===== src/rtl/counter_run_ctrl.sv =====
// Sequencer driving an up-counter through N clear/enable/sample runs.
// Optional COUNTER_CTRL_PAUSE_EN adds a pause input that stalls RUN.
module counter_run_ctrl #(
    parameter int LEN_W = 8,
    parameter int REP_W = 4,
    parameter int GAP_W = 4,
    parameter int CNT_W = 4
) (
    input  logic             clock,
    input  logic             reset,
    input  logic             start,
    input  logic [LEN_W-1:0] run_len,
    input  logic [REP_W-1:0] rep_cnt,
    input  logic [GAP_W-1:0] gap_len,
`ifdef COUNTER_CTRL_PAUSE_EN
    input  logic             pause,
`endif
    input  logic             abort,
    input  logic [CNT_W-1:0] counter_out,
    output logic             cnt_reset,
    output logic             cnt_enable,
    output logic             busy,
    output logic             done,
    output logic             err,
    output logic [REP_W-1:0] runs_left,
    output logic [CNT_W-1:0] last_count
);

    typedef enum logic [2:0] {
        S_IDLE,
        S_CLEAR,
        S_RUN,
        S_SAMPLE,
        S_GAP,
        S_DONE
    } state_t;

    state_t           state_q, state_d;
    logic [LEN_W-1:0] len_cfg_q, len_cfg_d;
    logic [GAP_W-1:0] gap_cfg_q, gap_cfg_d;
    logic [LEN_W-1:0] len_q, len_d;
    logic [GAP_W-1:0] gap_q, gap_d;
    logic [REP_W-1:0] runs_left_q, runs_left_d;
    logic [CNT_W-1:0] last_count_q, last_count_d;
    logic             err_q, err_d;
    logic             cnt_reset_q, cnt_reset_d;
    logic             run_q, run_d;
    logic             busy_q, busy_d;
    logic             done_q, done_d;
    logic             pause_w;

`ifdef COUNTER_CTRL_PAUSE_EN
    assign pause_w = pause;
`else
    assign pause_w = 1'b0;
`endif

    always_comb begin
        state_d      = state_q;
        len_cfg_d    = len_cfg_q;
        gap_cfg_d    = gap_cfg_q;
        len_d        = len_q;
        gap_d        = gap_q;
        runs_left_d  = runs_left_q;
        last_count_d = last_count_q;
        err_d        = 1'b0;
        if (abort) begin
            state_d = S_IDLE;
        end else begin
            unique case (state_q)
                S_IDLE: begin
                    if (start) begin
                        if (run_len != '0 && rep_cnt != '0) begin
                            len_cfg_d   = run_len;
                            gap_cfg_d   = gap_len;
                            runs_left_d = rep_cnt;
                            state_d     = S_CLEAR;
                        end else begin
                            err_d = 1'b1;
                        end
                    end
                end
                S_CLEAR: begin
                    len_d   = len_cfg_q;
                    state_d = S_RUN;
                end
                S_RUN: begin
                    // paused cycles do not count toward the run length
                    if (!pause_w) begin
                        len_d = len_q - 1'b1;
                        if (len_q == LEN_W'(1)) begin
                            state_d = S_SAMPLE;
                        end
                    end
                end
                S_SAMPLE: begin
                    last_count_d = counter_out;
                    runs_left_d  = runs_left_q - 1'b1;
                    if (runs_left_q == REP_W'(1)) begin
                        state_d = S_DONE;
                    end else if (gap_cfg_q != '0) begin
                        gap_d   = gap_cfg_q;
                        state_d = S_GAP;
                    end else begin
                        state_d = S_CLEAR;
                    end
                end
                S_GAP: begin
                    gap_d = gap_q - 1'b1;
                    if (gap_q == GAP_W'(1)) begin
                        state_d = S_CLEAR;
                    end
                end
                S_DONE: begin
                    state_d = S_IDLE;
                end
                default: begin
                    state_d = S_IDLE;
                end
            endcase
        end
        cnt_reset_d = (state_d == S_CLEAR);
        run_d       = (state_d == S_RUN);
        busy_d      = (state_d != S_IDLE);
        done_d      = (state_d == S_DONE);
    end

    always_ff @(posedge clock or posedge reset) begin
        if (reset) begin
            state_q      <= S_IDLE;
            len_cfg_q    <= '0;
            gap_cfg_q    <= '0;
            len_q        <= '0;
            gap_q        <= '0;
            runs_left_q  <= '0;
            last_count_q <= '0;
            err_q        <= 1'b0;
            cnt_reset_q  <= 1'b0;
            run_q        <= 1'b0;
            busy_q       <= 1'b0;
            done_q       <= 1'b0;
        end else begin
            state_q      <= state_d;
            len_cfg_q    <= len_cfg_d;
            gap_cfg_q    <= gap_cfg_d;
            len_q        <= len_d;
            gap_q        <= gap_d;
            runs_left_q  <= runs_left_d;
            last_count_q <= last_count_d;
            err_q        <= err_d;
            cnt_reset_q  <= cnt_reset_d;
            run_q        <= run_d;
            busy_q       <= busy_d;
            done_q       <= done_d;
        end
    end

    assign cnt_reset  = cnt_reset_q;
    assign cnt_enable = run_q & ~pause_w;
    assign busy       = busy_q;
    assign done       = done_q;
    assign err        = err_q;
    assign runs_left  = runs_left_q;
    assign last_count = last_count_q;

endmodule


===== config.mk =====
export PLATFORM = ihp-sg13g2
export DESIGN_NAME = counter_run_ctrl
export DESIGN_NICKNAME = d
export VERILOG_FILES = /design/src/rtl/counter_run_ctrl.sv
export SDC_FILE = /design/constraint.sdc
export NUM_CORES = 1
export LEC_CHECK = 0
export ABC_AREA = 1
export BUFFER_PORTS_ARGS = -buffer_cell sg13g2_buf_2
export CELL_PAD_IN_SITES_DETAIL_PLACEMENT = 2
export CELL_PAD_IN_SITES_GLOBAL_PLACEMENT = 2
export CORE_UTILIZATION = 35
export CTS_CLUSTER_SIZE = 4
export DETAILED_ROUTE_END_ITERATION = 8
export PLACE_DENSITY = 0.78
export SYNTH_ARGS = -nofsm -noshare
export SYNTH_HDL_FRONTEND = slang
export SYNTH_SLANG_ARGS = --single-unit
export TNS_END_PERCENT = 20

===== constraint.sdc =====
create_clock -name clock -period 2.6 [get_ports clock]
set_input_delay 0.13 -clock clock [delete_from_list [all_inputs] [get_ports clock]]
set_output_delay 0.13 -clock clock [all_outputs]
set_load 0.1 [all_outputs]

==> results.py, run 1 <==
metrics = {
    "run_status": {
        "status": "complete, no violations",
    },
    "die": {
        "taps": 0,
        "io_pins": 37,
        "start_util_pct": 35.8,
        "rows": 27,
        "die_w_um": 139,
        "fp.dieArea_sq_um": 19300,
        "die_h_um": 139,
        "core_sq_um": 10600,
    },
    "setup_path": {
        "crit_chain": "nor2_2 > nand3_1 > nor3_2 > buf_1 > buf_1 > mux2_1",
        "cp-start-kind": "flip-flop",
        "worstReg2RegEnd": "len_cfg_q[2]$_DFFE_PP0P_",
        "critPathMaxFanout": 8,
        "crit_top_cell": "buf_1",
        "critPathKind": "reg2reg",
        "slowest_stage": "nor3_2",
        "r2r_start": "state_q[2]$_DFF_PP0_",
        "critical_path.max_stage_delay_ns": 0.26,
        "crit_end": "len_cfg_q[2]$_DFFE_PP0P_",
        "path_depth": 6,
        "path_buf_inv": 2,
        "worstSetupStartpoint": "state_q[2]$_DFF_PP0_",
        "r2r_slack_ns": 1.19,
        "end_kind": "flip-flop",
        "arrival_ns": 1.51,
        "r2r_cells": 6,
        "path_delay_family": "simple AND/OR/NAND/NOR gates",
        "crit_required_ns": 2.71,
    },
    "routing": {
        "viasPerCell": 5.66,
        "drtIter0Drc": 45,
        "ant_nets": 0,
        "vias": 1714,
        "dr.pass1.iters": 4,
        "drc": 0,
        "routed_wl_um": 7450,
        "wl_per_cell_um": 24.6,
    },
    "cells_and_area": {
        "n_fill_cell": 745,
        "n_antenna_cell": 0,
        "layout_common_cells": "54 x nand2_1, 40 x dfrbpq_1, 36 x buf_2, 30 x nor2_1, 29 x inv_1",
        "mostFrequentLayoutCell": "nand2_1",
        "area_growth_pct": 11.9,
        "drive_gt1_share_pct": 19.1,
        "nets": 329,
        "post-route-util_pct": 40.0,
    },
    "yosys": {
        "yosysSeqAreaShare_pct": 51.8,
        "synth_cell_type_count": 23,
        "ys_warn_count": 1,
        "synthCells": 252,
        "syn_avg_cell_area_sq_um": 15.0,
        "synth_nets": 276,
        "synth-seq-cells": 40,
        "synth_area_sq_um": 3780,
    },
    "timing": {
        "worst_pin_slew_ns": 0.403,
        "finalCritPeriodShare_pct": 54.1,
        "finalSetupViolations": 0,
        "setup_tns_ns": 0,
        "layout_min_cycle_time_ns": 1.41,
        "skew_ns": 0.00215,
        "fanout_violations": 0,
        "holdWs_ns": 0.0706,
        "finalWorstSetupSlack_ns": 1.19,
        "fmax_mhz": 711,
        "finalMaxSlewViolations": 0,
        "rsz0062_at_grt": "false",
        "finalHoldViolations": 0,
        "max_slew_margin_pct": 83.9,
    },
    "place": {
        "io_buffers": 36,
        "gp_congestion": 0.473,
        "preCtsSetupSlack_ns": 1.17,
        "post-dp-hpwl_um": 6000,
    },
    "pwr": {
        "p_leak_nw": 403,
        "fin_total_pwr_mw": 1.87,
        "ir_drop_mv": 3.59,
        "powerDensity_nw_per_um2": 442,
    },
    "grt": {
        "grt_pass1_vias": 1962,
        "antenna_found_initial": 0,
        "grt_max_degree": 9,
        "globalRoute.totalOverflow": 0,
        "grt_use_total_pct": 5.63,
        "grt_pass1_wl_um": 12200,
    },
    "clocking": {
        "cts_setup_buffers": 0,
        "insertion_delay_ns": 0.22,
        "ctsHtreeMaxLevel": 3,
        "cts_tree": "done",
        "cts_sinks": 40,
        "cts_hold_buf": 0,
        "path_clk_slew_ns": 0.04,
        "cts_root_buf": "buf_4",
        "cts_resized": 0,
        "cts_buffers": 9,
        "cts_max_path_buffers": 2,
    },
    "min_path": {
        "worstHoldStart": "gap_len[3]",
        "min_path_type": "in2reg",
    },
    "flow_run": {
        "cap_violations": 0,
    },
}
[worst min-delay path by stage]
| stage | end | slack [ns] | cells after the start |
|---|---|---|---|
| global placement | gap_cfg_q[2]$_DFFE_PP0P_ | 0.30 | 3 |
| global route | gap_cfg_q[3]$_DFFE_PP0P_ | 0.04 | 3 |
| CTS | gap_cfg_q[3]$_DFFE_PP0P_ | 0.06 | 3 |
| floorplan | gap_cfg_q[1]$_DFFE_PP0P_ | 0.23 | 2 |
| detailed placement | gap_cfg_q[3]$_DFFE_PP0P_ | 0.30 | 3 |
| finish | gap_cfg_q[3]$_DFFE_PP0P_ | 0.07 | 3 |
[stage by stage]
stage	std cells	cell area, sq um
floorplan	252	3780
detailed placement	294	4100
global route	303	4230
global placement	294	4100
finish	303	4230
CTS	303	4230
[logic make-up after synthesis]
| kind of cell | after synthesis | synth area share, % |
|---|---|---|
| AO/OA/AOI/OAI | 38 | 9.16 |
| multiplexers | 9 | 4.32 |
| flip-flops | 40 | 51.8 |
| XOR/XNOR | 2 | 0.767 |
| buffers and inverters | 39 | 7.48 |
| AND/OR/NAND/NOR | 124 | 26.5 |
[state kept, by name, indices dropped and copies added, names as in the netlist]
signal and cells:
len_cfg_q 8, len_q 8, gap_cfg_q 4, gap_q 4
last_count 4, runs_left 4, state_q 3, busy 1
cnt_reset 1, done 1, err 1, run_q 1
[tightest hold or removal path, delay by kind of cell]
| kind | cells | cell delay (ns) |
|---|---|---|
| simple gates | 1 | 0.04 |
| compound gates | 1 | 0.04 |
| buf+inv | 1 | 0.06 |
[cell type report]
cell class,instances,area [sq um],share of cell area [%]
clock buffers,9,131,3.08
flip-flops and latches,40,1960,46.3
inverters,34,198,4.67
multi-input cells,173,1540,36.4
repair buffers,47,406,9.60
[metal layers]
| metal | vias up | share of wire [%] | GRT usage [%] | wire (um) |
|---|---|---|---|---|
| Metal1 | 940 | - | - | - |
| Metal2 | 771 | 55 | 14.3 | 4070 |
| Metal3 | 3 | 45 | 8.86 | 3350 |
| Metal4 | 0 | 0.42 | 0 | 31 |
| Metal5 | - | 0 | 0 | 0 |
[Yosys cell counts (all sizes together)]
cell / number / area [sq um]
nand2: 56 / 414
nand2b: 4 / 36.3
o21ai: 21 / 191
dfrbpq: 40 / 1960
xnor2: 2 / 29.0
nor2b: 4 / 36.3
nand3b: 2 / 25.4
nor4: 1 / 10.9
mux2: 9 / 163
nand3: 18 / 163
inv: 34 / 198
buf: 5 / 85.3
a22oi: 1 / 10.8
nor3: 4 / 43.5
a21oi: 16 / 145
nor2: 35 / 272
[power by group]
group | internal, mW | switching, mW
clock | 0.127 | 0.126
combinational | 0.155 | 0.317
sequential | 1.06 | 0.0848
total | 1.34 | 0.528
Note: power is estimated with default switching activity, not from simulation.
==> run 2, diff against run 1 <==
Settings changed: ABC_AREA 1 to 0, CORE_UTILIZATION 35 to 34, PLACE_DENSITY 0.78 to 0.76.
Clock period 2.6 ns to 1.2 ns, I/O delays scaled along.
==> results.py, run 2 <==
metrics = {
    "place": {
        "io_buffers": 36,
        "dpl_cell_area_sq_um": 4250,
        "post-dp-hpwl_um": 6430,
        "gp_congestion": 0.468,
        "placed_cells": 273,
    },
    "cells_and_area": {
        "seq_area_sq_um": 1970,
        "n_antenna_cell": 0,
        "mostFrequentLayoutCell": "buf_2",
        "reg_top3": "len_cfg_q: 8 flops, len_q: 8 flops",
        "fin_area_sq_um": 4550,
        "layout_common_cells": "45 x buf_2, 36 x dfrbpq_1, 34 x buf_1, 22 x o21ai_1, 21 x nor2_1",
        "n_fill_cell": 714,
        "drive_gt1_share_pct": 23.0,
        "fin_cells": 296,
        "post-route-util_pct": 43.0,
        "multi_input_area_sq_um": 1620,
        "nets": 315,
        "area_growth_pct": 23.3,
    },
    "timing": {
        "setup_tns_ns": 0,
        "skew_ns": 0.00928,
        "worst_pin_slew_ns": 0.292,
        "fanout_violations": 0,
        "max_slew_margin_pct": 88.3,
        "finalMaxSlewViolations": 0,
        "finalCritPeriodShare_pct": 96.4,
        "finalSetupViolations": 0,
        "layout_min_cycle_time_ns": 1.16,
        "fmax_mhz": 864,
        "rsz0062_at_grt": "true",
        "finalHoldViolations": 0,
    },
    "clocking": {
        "cts_sinks": 40,
        "cts_root_buf": "buf_4",
        "cts_tree": "done",
        "cts_max_path_buffers": 2,
        "path_clk_slew_ns": 0.05,
        "cts_buffers": 9,
        "ctsHtreeMaxLevel": 3,
        "insertion_delay_ns": 0.24,
    },
    "die": {
        "io_pins": 37,
        "die_w_um": 139,
        "start_util_pct": 34.9,
        "fp.dieArea_sq_um": 19400,
        "die_h_um": 139,
        "taps": 0,
        "core_sq_um": 10600,
        "rows": 27,
    },
    "routing": {
        "ant_nets": 0,
        "wl_per_cell_um": 28.3,
        "wl_metal2_um": 4730,
        "wl_metal4_um": 58,
        "viasPerCell": 6.08,
        "drtIter0Drc": 95,
        "vias": 1799,
        "routed_wl_um": 8390,
        "dr.pass1.iters": 4,
        "metal3_length_um": 3600,
        "drc": 0,
    },
    "yosys": {
        "muxShareOfSynthArea_pct": 8.85,
        "synth_nets": 231,
        "synth-seq-cells": 40,
        "synth_area_leader_cell": "dfrbpq_1",
        "synth_comb_area_leader": "simple AND/OR/NAND/NOR gates",
        "ys_warn_count": 1,
        "syn_avg_cell_area_sq_um": 17.8,
        "ys_top_cells_by_area": "dfrbpq_1 53%, mux2_1 8.9%, o21ai_1 5.4%",
        "yosysSeqAreaShare_pct": 53.1,
        "synth_area_sq_um": 3690,
        "synthFlopType": "dfrbpq_1",
        "synth_compound_area_share_pct": 13.7,
        "synth.top_cells.by_count": "40 x dfrbpq_1, 22 x o21ai_1, 21 x nor2_1",
        "synth_top_area_share_pct": 53.1,
        "synthSimpleGateAreaFrac_pct": 20.4,
        "synth_cell_type_count": 30,
        "synthCells": 207,
        "synthXorXnorAreaFrac_pct": 0.394,
        "synth.most_common_cell": "dfrbpq_1",
    },
    "run_status": {
        "status": "complete, no violations",
    },
    "setup_path": {
        "critical_path.max_stage_delay_ns": 0.22,
        "crit_chain": "nor2_1 > and3_1 > and2_2 > buf_2 > mux2_1",
        "slowest_stage": "dfrbpq_1",
        "arrival_ns": 1.27,
        "critPathMaxFanout": 5,
        "cp-start-kind": "flip-flop",
        "crit_required_ns": 1.32,
        "end_kind": "flip-flop",
        "critPathKind": "reg2reg",
    },
    "pwr": {
        "p_clk_share_pct": 14.4,
        "power.internal_mw": 3.20,
        "comb_power_share_pct": 29.7,
        "fin_total_pwr_mw": 4.69,
        "powerDensity_nw_per_um2": 1030,
        "ir_drop_mv": 7.54,
        "switchingPower_mw": 1.49,
        "switching_share_pct": 31.8,
        "p_leak_nw": 391,
        "p_seq_share_pct": 55.8,
    },
    "min_path": {
        "min_path_type": "in2reg",
    },
    "flow_run": {
        "cap_violations": 0,
    },
    "grt": {
        "grt_pass1_wl_um": 12800,
        "grt_use_total_pct": 5.94,
        "globalRoute.totalOverflow": 0,
        "antenna_found_initial": 0,
        "grt_max_degree": 9,
        "grt_pass1_vias": 2001,
    },
}
## run 2: layer usage
layer,GRT usage [%],vias to the layer above,part of all wire (%)
Metal1,-,950,-
Metal5,0,-,0
Metal3,8.96,8,43
Metal2,15.6,841,56
Metal4,0,0,0.69
## run 2: logic make-up after synthesis
family | count (synthesis)
AO/OA/AOI/OAI | 50
AND/OR/NAND/NOR | 82
multiplexers | 18
XOR/XNOR | 1
buffers and inverters | 16
flip-flops | 40
## run 2: final cells by class
| type | count | area share (%) |
|---|---|---|
| Clock buffer | 16 | 3.99 |
| Inverter | 11 | 1.32 |
| Multi-Input combinational cell | 151 | 35.7 |
| Sequential cell | 40 | 43.3 |
| Timing Repair Buffer | 78 | 15.8 |
## run 2: metrics by stage
step                      worst slack (ns)  hold slack, ns
after global placement            -0.00785           0.246
final                               0.0432          0.0170
after detailed placement          -0.00490           0.242
after global routing               -0.0318        0.000664
after floorplan                     0.0225           0.156
after CTS                          0.00521         0.00695
## run 2: worst max-delay path, delay by kind of cell, from the launching register on
kind,cells,cell delay (ns)
buffers and inverters,1,0.13
DFF,1,0.22
muxes,1,0.17
and+or+nand+nor,3,0.51
## run 2: path summary, 6_finish.rpt
kind,from,to,slack [ns],cells past startpoint
min in group asynchronous,reset,len_cfg_q[4]$_DFFE_PP0P_,0.17,2
min,counter_out[2],last_count[2]$_DFFE_PP0P_,0.02,2
max in group asynchronous,reset,last_count[1]$_DFFE_PP0P_,0.72,4
max,state_q[2]$_DFF_PP0_,len_cfg_q[3]$_DFFE_PP0P_,0.04,5
min reg2reg,gap_q[1]$_DFFE_PP0P_,gap_q[1]$_DFFE_PP0P_,0.32,2
max reg2reg,state_q[2]$_DFF_PP0_,len_cfg_q[3]$_DFFE_PP0P_,0.04,5
## run 2: repair_timing
| item | in CTS | in global routing |
|---|---|---|
| setup buffers | 0 | 3 |
| endpoints found under the setup margin | 0 | 26 |
| hold buffers | 1 | 3 |
| resized for setup | 0 | 8 |
| endpoints found under the hold margin | 1 | 3 |
## run 2: power groups by stage
stage	clock, mW	sequential [mW]	combinational [mW]
6_report	0.677	2.62	1.40
5_1_grt	0.753	2.67	1.50
4_1_cts	0.692	2.62	1.38
3_5_place_dp	0	2.64	1.37
3_3_place_gp	0	2.63	1.34
2_1_floorplan	0	3.04	0.546
==> run 3, diff against run 2 <==
Settings changed: REMOVE_ABC_BUFFERS set to 1, SETUP_SLACK_MARGIN set to 0.3.
==> results.py, run 3 (same netlist as run 2, synthesis figures left out) <==
metrics = {
    "timing": {
        "holdWs_ns": 0.0113,
        "worst_pin_slew_ns": 0.295,
        "max_slew_margin_pct": 88.2,
        "finalSetupViolations": 0,
        "layout_min_cycle_time_ns": 1.05,
        "finalCritPeriodShare_pct": 87.6,
        "finalWorstSetupSlack_ns": 0.149,
        "finalHoldViolations": 0,
        "fmax_mhz": 952,
        "fanout_violations": 0,
        "finalMaxSlewViolations": 0,
        "rsz0062_at_grt": "true",
        "setup_tns_ns": 0,
        "skew_ns": 0.00414,
    },
    "flow_run": {
        "cap_violations": 0,
    },
    "cells_and_area": {
        "layout_common_cells": "50 x buf_2, 40 x buf_1, 28 x dfrbpq_1, 22 x o21ai_1, 18 x mux2_1",
        "n_antenna_cell": 0,
        "nets": 331,
        "drive_gt1_share_pct": 31.5,
        "area_growth_pct": 27.5,
        "fin_cells": 305,
        "reg_top3": "len_cfg_q: 8 flops, len_q: 8 flops",
        "mostFrequentLayoutCell": "buf_2",
    },
    "routing": {
        "drtIter0Drc": 113,
        "ant_nets": 0,
        "dr.pass1.iters": 4,
        "viasPerCell": 6.02,
        "drc": 0,
        "wl_per_cell_um": 27.7,
        "vias": 1835,
        "routed_wl_um": 8450,
    },
    "die": {
        "rows": 27,
        "io_pins": 37,
        "core_sq_um": 10600,
        "taps": 0,
        "start_util_pct": 34.9,
        "die_w_um": 139,
        "fp.dieArea_sq_um": 19400,
        "die_h_um": 139,
    },
    "pwr": {
        "fin_total_pwr_mw": 4.71,
        "ir_drop_mv": 8.87,
        "powerDensity_nw_per_um2": 1000,
        "p_leak_nw": 385,
    },
    "clocking": {
        "cts_tree": "done",
        "cts_hold_buf": 0,
        "insertion_delay_ns": 0.22,
        "cts_max_path_buffers": 2,
        "path_clk_slew_ns": 0.04,
        "ctsHtreeMaxLevel": 3,
        "cts_sinks": 40,
        "cts_buffers": 9,
        "cts_root_buf": "buf_4",
    },
    "setup_path": {
        "path_delay_family": "compound AO/OA/AOI/OAI gates",
        "critPathKind": "reg2reg",
        "r2r_cells": 7,
        "arrival_ns": 1.16,
        "r2r_slack_ns": 0.15,
        "path_buf_inv": 2,
        "end_kind": "flip-flop",
        "crit_top_cell": "a21o_1",
        "cp-start-kind": "flip-flop",
        "r2r_start": "gap_cfg_q[0]$_DFFE_PP0P_",
        "slowest_stage": "dfrbpq_2",
        "worstReg2RegEnd": "gap_q[2]$_DFFE_PP0P_",
        "crit_required_ns": 1.31,
        "critPathMaxFanout": 4,
        "crit_chain": "buf_8 > nor2_2 > a221oi_1 > o21ai_1 > buf_2 > a21o_1 > a21o_1",
        "critical_path.max_stage_delay_ns": 0.21,
    },
    "place": {
        "io_buffers": 36,
        "post-dp-hpwl_um": 6220,
        "preCtsSetupSlack_ns": -0.0258,
        "placed_cells": 270,
        "gp_congestion": 0.471,
    },
    "grt": {
        "grt_pass1_wl_um": 13400,
        "grt_pass1_vias": 2072,
        "globalRoute.totalOverflow": 0,
        "grt_max_degree": 9,
        "grt_use_total_pct": 6.15,
        "antenna_found_initial": 0,
    },
    "run_status": {
        "status": "complete, no violations",
    },
    "min_path": {
        "worstHoldStart": "rep_cnt[0]",
        "min_path_type": "in2reg",
        "hold_path_depth": 3,
        "hold_end": "runs_left[0]$_DFFE_PP0P_",
    },
}
-- run 3: per-layer routing --
layer	vias to the layer above	global-route usage, %	routed length (um)
Metal2	837	16.2	4850
Metal4	0	0	134
Metal3	25	9.25	3460
Metal5	-	0	0
Metal1	973	-	-
-- run 3: layout make-up --
cell class                      instances  area (sq um)
Timing Repair Buffer                   94           838
Sequential cell                        40          1980
Clock buffer                            9           131
Fill cell                             696          5880
Multi-Input combinational cell        151          1690
Inverter                               11          61.7
-- run 3: worst register-to-register path, delay by kind of cell, from the launching register on --
family | cells | stage delay, ns
flops | 1 | 0.21
compound gates | 4 | 0.51
buf+inv | 2 | 0.19
simple gates | 1 | 0.03
-- run 3: worst max path at each step --
| stage | from | to | slack, ns | cells past startpoint |
|---|---|---|---|---|
| CTS | gap_cfg_q[2]$_DFFE_PP0P_ | cnt_reset$_DFF_PP0_ | 0.14 | 5 |
| global route | gap_cfg_q[0]$_DFFE_PP0P_ | gap_q[2]$_DFFE_PP0P_ | 0.02 | 7 |
| floorplan | runs_left[0]$_DFFE_PP0P_ | gap_q[2]$_DFFE_PP0P_ | -0.18 | 5 |
| detailed placement | run_len[6] | runs_left[2]$_DFFE_PP0P_ | -0.03 | 7 |
| finish | gap_cfg_q[0]$_DFFE_PP0P_ | gap_q[2]$_DFFE_PP0P_ | 0.15 | 7 |
| global placement | run_len[6] | busy$_DFF_PP0_ | 0.004 | 7 |
-- run 3: report_power, final --
part	total [mW]	switching, mW	internal (mW)
registers	2.63	0.232	2.40
clock network	0.554	0.279	0.274
logic	1.52	0.964	0.555
total	4.71	1.48	3.23
-- run 3: timing repair --
item,CTS,global route
setup buffers,21,5
pin swaps,12,11
gates cloned,0,0
setup endpoints to repair,40,40
gates resized for setup,24,20
-- run 3: through the flow --
step | utilization [%] | cell area (sq um)
floorplan | - | 3620
global placement | 39.6 | 4190
detailed placement | 39.6 | 4190
CTS | 43.2 | 4570
global route | 44.4 | 4700
finish | 44.4 | 4700
